$ cat src/rtl/regfile_port_arbiter.sv
// Arbiter for register-file port A: WB writeback, ID rs read and debug register reads.
// A debug read steals the port for one stalled cycle, immediately if the pipeline is frozen.
module regfile_port_arbiter #(
    parameter int unsigned MAX_WAIT = 8,
    parameter int unsigned CNT_W    = 4
) (
    input  logic        PCLK,
    input  logic        RST,
    input  logic        pipe_run,
    input  logic [3:0]  id_ra1,
    output logic [15:0] id_rd1,
    input  logic        wb_we,
    input  logic [3:0]  wb_wa,
    input  logic [15:0] wb_wd,
    input  logic        dbg_req,
    input  logic [3:0]  dbg_ra,
    output logic        dbg_grant,
    output logic [15:0] dbg_rd,
    output logic [3:0]  rf_a1,
    output logic        rf_we,
    output logic [15:0] rf_wd,
    input  logic [15:0] rf_rd1,
    output logic        stall,
    output logic [15:0] stall_cycles
);

    typedef enum logic [1:0] {
        IDLE  = 2'd0,
        WAIT  = 2'd1,
        READ  = 2'd2,
        GRANT = 2'd3
    } state_t;

    state_t           state;
    logic [CNT_W-1:0] wait_cnt;
    logic [3:0]       ra_q;

    // Port A mux; a WB write blocked in READ re-issues after the stall releases MEMWB
    always_comb begin
        rf_a1 = id_ra1;
        rf_we = 1'b0;
        if (state == READ) begin
            rf_a1 = ra_q;
        end else if (wb_we) begin
            rf_a1 = wb_wa;
            rf_we = 1'b1;
        end
    end

    assign rf_wd  = wb_wd;
    assign id_rd1 = rf_rd1;

    // stall and dbg_grant are loaded with the decode of the next state
    always_ff @(posedge PCLK) begin
        if (RST) begin
            state        <= IDLE;
            wait_cnt     <= '0;
            ra_q         <= 4'd0;
            dbg_grant    <= 1'b0;
            dbg_rd       <= 16'd0;
            stall        <= 1'b0;
            stall_cycles <= 16'd0;
        end else begin
            if (stall && (stall_cycles != 16'hFFFF))
                stall_cycles <= stall_cycles + 16'd1;

            case (state)
                IDLE: begin
                    if (dbg_req) begin
                        ra_q     <= dbg_ra;
                        wait_cnt <= '0;
                        state    <= WAIT;
                    end
                end
                WAIT: begin
                    if (!dbg_req) begin
                        state <= IDLE;
                    end else if (!pipe_run || (wait_cnt == CNT_W'(MAX_WAIT))) begin
                        state <= READ;
                        stall <= 1'b1;
                    end else begin
                        wait_cnt <= wait_cnt + CNT_W'(1);
                    end
                end
                READ: begin
                    dbg_rd <= rf_rd1;
                    stall  <= 1'b0;
                    if (dbg_req) begin
                        state     <= GRANT;
                        dbg_grant <= 1'b1;
                    end else begin
                        state <= IDLE;
                    end
                end
                GRANT: begin
                    if (!dbg_req) begin
                        state     <= IDLE;
                        dbg_grant <= 1'b0;
                    end
                end
                default: begin
                    state     <= IDLE;
                    stall     <= 1'b0;
                    dbg_grant <= 1'b0;
                end
            endcase
        end
    end

endmodule

$ cat config.mk
export PLATFORM = ihp-sg13g2
export DESIGN_NAME = regfile_port_arbiter
export DESIGN_NICKNAME = d
export VERILOG_FILES = /design/src/rtl/regfile_port_arbiter.sv
export SDC_FILE = /design/constraint.sdc
export NUM_CORES = 1
export LEC_CHECK = 0
export BUFFER_PORTS_ARGS = -buffer_cell sg13g2_buf_4
export CORE_MARGIN = 20
export CORE_UTILIZATION = 45
export CTS_BUF_LIST = sg13g2_buf_8
export DETAILED_ROUTE_END_ITERATION = 8
export PLACE_DENSITY_LB_ADDON = 0.15
export SETUP_SLACK_MARGIN = 0.3
export SKIP_CTS_REPAIR_TIMING = 1
export SLEW_MARGIN = 15
export SYNTH_ARGS = -nofsm -noshare
export SYNTH_HDL_FRONTEND = slang
export SYNTH_SLANG_ARGS = --single-unit
$ cat constraint.sdc
create_clock -name PCLK -period 1.6 [get_ports PCLK]
set_clock_uncertainty 0.15 [all_clocks]
set_input_delay 0.08 -clock PCLK [delete_from_list [all_inputs] [get_ports PCLK]]
set_output_delay 0.08 -clock PCLK [all_outputs]
set_load 0.01 [all_outputs]
; ---- Yosys cells after proc, flatten, opt, wreduce, memory -nomap -nowiden
; Cells that the tools add are included.
[op_classes]
add_sub_neg = 2
n_shift = 0
n_eq_ne = 12
magnitude_cmp = 0
div = 0
mul = 0
n_bitwise = 0
mux = 20
reduce_logical = 12
[ops]
columns = op, count
row1 = 4-bit 2-to-1 mux, 5
row2 = "16-bit by 1-bit adder with 16-bit output, second input constant", 1
row3 = "16-bit != test, second input constant", 1
row4 = "2-bit != test, second input constant", 6
row5 = 2-bit 2-to-1 mux, 5
row6 = 3-bit AND reduction, 3
row7 = 2-bit one-hot mux with 4 select lines, 1
row8 = 4-bit one-hot mux with 2 select lines, 1
row9 = 1-bit 2-to-1 mux, 6
row10 = 2-bit nonzero test, 3
row11 = "4-bit by 1-bit adder with 4-bit output, second input constant", 1
row12 = "2-bit equality test, second input constant", 2
row13 = "4-bit equality test, second input constant", 1
row14 = 1-bit one-hot mux with 2 select lines, 2
row15 = 4-bit AND reduction, 1
row16 = "3-bit != test, second input constant", 1
row17 = "2-bit by 1-bit equality test with 1-bit output, second input constant", 1
row18 = 2-bit logical NOT, 1
row19 = 2-bit AND reduction, 1
row20 = 1-bit logical AND, 1
row21 = 1-bit logical NOT, 1
row22 = 1-bit logical OR, 1
[totals]
mem_bits_rw = 0
elab_cells = 53
latch_bits = 0
regBits = 44
output_inout_bits = 71
inputBits = 49
n_memories = 0
mem_bits_ro = 0

; ---- Logic depth before layout (Yosys ltp)
; Gate-level depths: netlist (run 1).
[logic_depth]
word_depth = 5
mapped_depth = 6

; ---- Worst setup path before layout (run 1)
; OpenSTA, ideal clock, no wires.
[synth_timing]
path_kind = register to register
from = reg stall_cycles[1]
to = reg stall_cycles[12]
slack_ns = 0.380
required_ns = 1.328
stages_incl_launch_ff = 6
period_less_slack_ns = 1.220
path_buffers = 1
arrival_ns = 0.948
path_cell_list = dfrbpq_1 -> nand4_1 -> buf_2 -> nor4_2 -> and3_1 -> mux2_1
[synth_between]
elab_chain_len = 2
word_cells_on_any_way = 3
[synth_lines]
columns = element, line
row1 = from (decl), 24  ; output logic [15:0] stall_cycles
row2 = from (signal assigned), 65  ; stall_cycles <= stall_cycles + 16'd1;
row3 = branches (longest 2 deep; another with 16-bit by 1-bit adder with 16-bit output), -
; Parallel ways; which one is timed is not known.
; A chain may end at the register's enable or synchronous reset.

; ---- Worst setup path in the final report (run 1)
[layout_timing]
from = reg stall_cycles[8]
to = reg stall_cycles[12]
; Same word-level chain as after synthesis.

==> flow_summary.json, run 1 <==
{
  "synthXorXnorAreaFrac": 0,
  "drive_above_1_share": 0.263,
  "netlist_instances": 282,
  "cts_sinks": 44,
  "r2r-end": "stall_cycles[12]",
  "first_iter_violations": 109,
  "numCtsBuffers": 9,
  "crit_start": "stall_cycles[8]",
  "wl_um": 9710,
  "synth_comb_area_leader": "simple AND/OR/NAND/NOR gates",
  "syn_avg_cell_area_um2": 14.9,
  "grt_first_pass_wirelength_um": 14000,
  "layout_common_cells": "buf_4 (88), a21oi_1 (49), nand2_1 (44), tiehi (44), dfrbpq_1 (40)",
  "fillCellCount": 419,
  "rows": 24,
  "drv_slew": 0,
  "wl_metal2_um": 5380,
  "finalSetupViolations": 0,
  "endpoint_kind": "flop",
  "synthSimpleGateAreaFrac": 0.244,
  "crit_fanout": 5,
  "root_buffer": "buf_8",
  "wl_per_cell_um": 22.4,
  "chipWidth_um": 137,
  "worst_r2r_path_depth": 5,
  "synth_warnings": 1,
  "crit_type": "reg2reg",
  "clkLatencyLatePin_ns": 0.17,
  "grt-ovfl-total": 0,
  "drtPass1Iterations": 4,
  "syn_area_mm2": 0.00419,
  "fin_setup_tns_ns": 0,
  "antenna_found_initial": 0,
  "viasPerCell": 5.18,
  "endpoint": "stall_cycles[12]",
  "die_h_um": 137,
  "peakVddDrop_mv": 7.02,
  "synth_top_area_share": 0.514,
  "initial_utilization": 0.482,
  "pre_cts_ws_ns": 0.210,
  "ys_seq_area_frac": 0.514,
  "r2r_start": "stall_cycles[8]",
  "synth_compound_area_frac": 0.144,
  "ys_top_cells_by_area": "dfrbpq_1 (51%), a21oi_1 (11%), buf_1 (8.0%)",
  "layout_commonest_cell": "buf_4",
  "muxShareOfSynthArea": 0.00865,
  "critPathLaunchType": "flop",
  "tap_cells": 0,
  "powerDensity_mw_per_mm2": 384,
  "min_period_ns": 1.34,
  "fin_crit_sh": 0.836,
  "ant_nets": 0,
  "drv_fanout": 0,
  "place_congestion": 0.569,
  "fin_util": 0.726,
  "h-tree-depth": 3,
  "ys_ff_latch": 44,
  "wl_metal4_um": 256,
  "area_delta_synth_final_pct": 50.8,
  "maxCapViolCount": 0,
  "finalHoldViolCount": 0,
  "first_global_vias": 2144,
  "synth_top_flop_cell": "dfrbpq_1",
  "total_power_uw": 2430,
  "port_buffers": 87,
  "grt_start_max_net_pins": 9,
  "fmax_ghz": 0.748,
  "slew_headroom": 0.908,
  "vias": 2245,
  "synthDistinctLibCells": 25,
  "status": "complete, no violations",
  "rsz0062_at_grt": "yes",
  "ios": 120,
  "regToRegSetupSlack_ns": 0.26,
  "min_path_type": "in2out",
  "grt_usage": 0.0674,
  "cts_tree": "done",
  "core_mm2": 0.00871,
  "leakagePower_uw": 0.194,
  "yosysTopAreaCell": "dfrbpq_1",
  "wl_metal3_um": 4080,
  "tightest_slew_ns": 0.230,
  "hpwl_um": 7340,
  "num_antenna_cells": 0,
  "final.setup.worst_slack_ns": 0.263,
  "drcViolationCount": 0,
  "required_ns": 1.50,
  "die_area_mm2": 0.0186,
  "final_nets": 480,
  "path_clk_slew_ns": 0.03,
  "arrival_ns": 1.24,
  "clk_path_buf_depth": 2
}
==> registers in the layout, summed over array words and instances, names as in the netlist <==
signal,cells
dbg_rd,16
stall_cycles,16
ra_q,4
wait_cnt,4
state,2
dbg_grant,1
stall,1
==> synthesized netlist by cell type (3+ instances only) <==
cell	n
nand4_1	7
a21oi_1	49
o21ai_1	12
nor3_1	12
nor2b_1	10
inv_1	4
and2_1	3
dfrbpq_1	44
nand2b_1	6
nand2_1	44
or2_1	4
nor2_1	20
a21o_1	3
nand3_1	4
buf_1	46
==> metal layers <==
layer / up-vias / GRT usage / part of all wire
Metal4: 0 / 0.00231 / 0.026
Metal5: - / 0 / 0
Metal2: 967 / 0.174 / 0.55
Metal1: 1217 / - / -
Metal3: 61 / 0.102 / 0.42
==> cells by family (layout without fill, tap and decap cells) <==
family | after synthesis | count (layout)
AO/OA/AOI/OAI | 65 | 65
buffers and inverters | 51 | 159
flip-flops | 44 | 44
multiplexers | 2 | 2
other | 1 | 44
AND/OR/NAND/NOR | 119 | 119
==> final cells by class <==
| class | instances | area (µm²) | share of cell area |
|---|---|---|---|
| Clock buffer | 9 | 212 | 0.0336 |
| Inverter | 4 | 21.8 | 0.00344 |
| Multi-Input combinational cell | 186 | 1710 | 0.270 |
| Tie cell | 44 | 319 | 0.0505 |
| Sequential cell | 44 | 2160 | 0.342 |
| Clock inverter | 4 | 21.8 | 0.00344 |
| Timing Repair Buffer | 142 | 1880 | 0.297 |
==> where the power goes <==
group / internal, µW / switching (µW)
registers: 1510 / 8.07
clock network: 421 / 279
logic: 124 / 87.6
total: 2060 / 374
==> critical path, stage by stage, from the launching register on <==
cell      delay, ns
dfrbpq_2       0.20
nand4_1        0.17
buf_2          0.15
nor4_2         0.20
and3_1         0.19
mux2_1         0.16
==> metrics by stage <==
stage | cell area, µm² | hold WS, ns | cells
floorplan | 4510 | 0.0280 | 325
global placement | 5570 | 0.0100 | 384
detailed placement | 5570 | 0.0100 | 384
CTS | 5800 | -0.0928 | 397
global route | 6330 | 0.0101 | 433
finish | 6330 | 0.0100 | 433
==> worst min path at each step <==
| stage | from | slack (ns) | end | cells after the start |
|---|---|---|---|---|
| floorplan | dbg_req | 0.03 | state[0] | 2 |
| global placement | wb_wd[11] | 0.01 | rf_wd[11] | 0 |
| detailed placement | wb_wd[11] | 0.01 | rf_wd[11] | 0 |
| CTS | RST | -0.09 | stall_cycles[7] | 2 |
| global route | wb_wd[5] | 0.01 | rf_wd[5] | 0 |
| finish | wb_wd[5] | 0.01 | rf_wd[5] | 0 |
No activity file was read; power rests on OpenSTA's default activity.
==> inputs of run 2 (changes only) <==
clock period = 1.25 ns   (was 1.6 ns; I/O delays follow)
==> run 2 against run 1 <==
The run now ends with negative setup slack unresolved. Critical endpoint is now stall_cycles[6]. Cell count increased by 13%. Global-route usage about the same. Largest power group unchanged. Non-clock buffer count increased by 52. Combinational power increased by 82%. Sequential cell count unchanged. Fmax increased by 6.7%. Final area increased by 19%.
==> flow_summary.json, run 2 (synthesis gave the netlist of run 1 again) <==
{
  "status": "finished with violations",
  "violations": "negative setup slack",
  "crit_buf_inv": 2,
  "cts_sinks": 44,
  "port_buffers": 87,
  "final_nets": 532,
  "cp_num_cells": 6,
  "min_path_type": "in2reg",
  "tap_cells": 0,
  "numCtsBuffers": 9,
  "path_cells": "nand4_1, buf_2, buf_4, nor3_2, nor2_2, nor3_2",
  "grt-ovfl-total": 0,
  "drv_fanout": 0,
  "wl_um": 11900,
  "vias": 2530,
  "leakagePower_uw": 0.157,
  "path_clk_slew_ns": 0.03,
  "ant_nets": 0,
  "crit_type": "reg2reg",
  "fmax_ghz": 0.798,
  "initial_utilization": 0.482,
  "wl_per_cell_um": 24.4,
  "chipWidth_um": 137,
  "fin_cells": 488,
  "first_global_vias": 2213,
  "drv_slew": 0,
  "clk_path_buf_depth": 2,
  "min_period_ns": 1.25,
  "clkLatencyLatePin_ns": 0.17,
  "layout_commonest_cell": "buf_4",
  "cts_tree": "done",
  "finalHoldViolCount": 0,
  "fin_crit_sh": 1.00,
  "postPlaceCellArea_mm2": 0.00574,
  "path_delay_family": "simple AND/OR/NAND/NOR gates",
  "layout_common_cells": "buf_4 (84), buf_1 (45), tiehi (44)",
  "grt_start_max_net_pins": 9,
  "crit_start": "stall_cycles[9]",
  "use_metal3": 0.110,
  "root_buffer": "buf_8",
  "r2r-end": "stall_cycles[6]",
  "drtPass1Iterations": 4,
  "die_area_mm2": 0.0186,
  "busiest_layer": "Metal2",
  "dp.cells": 400,
  "crit_fanout": 6,
  "drive_above_1_share": 0.439,
  "hpwl_um": 7410,
  "endpoint": "stall_cycles[6]",
  "largestRegisters": "dbg_rd (16), stall_cycles (16)",
  "slowest_stage": "dfrbpq_2",
  "worst_path_largest_cell_delay_ns": 0.22,
  "place_congestion": 0.563,
  "regToRegSetupSlack_ns": -0.004,
  "register_area_mm2": 0.00218,
  "endpoint_kind": "flop",
  "fillCellCount": 290,
  "cpMostUsedCell": "nor3_2",
  "arrival_ns": 1.15,
  "num_antenna_cells": 0,
  "die_h_um": 137,
  "worst_r2r_path_depth": 6,
  "peakVddDrop_mv": 7.27,
  "use_metal4": 0.00128,
  "final.setup.worst_slack_ns": -0.00352,
  "finalSetupViolations": 1,
  "core_mm2": 0.00871,
  "rsz0062_at_grt": "yes",
  "grt_usage": 0.0678,
  "slew_headroom": 0.902,
  "hold_depth": 3,
  "critPathLaunchType": "flop",
  "grt_first_pass_wirelength_um": 13900,
  "powerDensity_mw_per_mm2": 432,
  "drcViolationCount": 0,
  "rows": 24,
  "ios": 120,
  "required_ns": 1.14,
  "antenna_found_initial": 0,
  "h-tree-depth": 3,
  "finalInstanceArea_mm2": 0.00752,
  "maxCapViolCount": 0,
  "use_metal2": 0.167,
  "multi_input_area_mm2": 0.00206,
  "tightest_slew_ns": 0.245,
  "viasPerCell": 5.18,
  "first_iter_violations": 139,
  "r2r_start": "stall_cycles[9]",
  "area_delta_synth_final_pct": 79.3
}
[run 2: final cells by class]
type                       instances  share of cell area
multi-input combinational        186               0.275
tie                               44              0.0425
clock inverter                     7             0.00507
timing repair buffer             194               0.356
sequential                        44               0.290
inverter                           4             0.00362
clock buffer                       9              0.0282
[run 2: through the flow]
stage                     power (µW)  hold WS [ns]  utilization  worst slack, ns  setup TNS, ns
after floorplan                 2070        0.0105            -           0.0755              0
after detailed placement        2190       -0.0250        0.659          0.00226              0
after global routing            3340        0.0226        0.864          -0.0481         -0.221
final                           3250        0.0118        0.864         -0.00352       -0.00352
after CTS                       3110       -0.0937        0.688          -0.0136        -0.0194
after global placement          2180       -0.0250        0.659           0.0191              0
[run 2: how the worst min path moves through the flow]
stage | startpoint | endpoint
3_3_place_gp | wb_wd[2] | rf_wd[2]
3_5_place_dp | wb_wd[2] | rf_wd[2]
4_1_cts | dbg_ra[2] | ra_q[2]
6_report | dbg_req | dbg_grant
2_1_floorplan | dbg_req | state[0]
5_1_grt | RST | wait_cnt[0]
[run 2: where the power goes]
| group | internal (µW) | total, µW | switching [µW] |
|---|---|---|---|
| combinational | 228 | 383 | 155 |
| sequential | 1940 | 1950 | 10.7 |
| clock | 546 | 922 | 376 |
[run 2: layer usage]
metal | up-vias | wire length [µm] | part of all wire
Metal1 | 1327 | - | -
Metal2 | 1163 | 6610 | 0.55
Metal3 | 40 | 5120 | 0.43
Metal4 | 0 | 202 | 0.017
Metal5 | - | 0 | 0
[run 2: worst reg2reg max path: stages (launching register included)]
cell and delay (ns):
dfrbpq_2 0.22, nand4_1 0.15, buf_2 0.13, buf_4 0.08, nor3_2 0.21, nor2_2 0.12
nor3_2 0.08
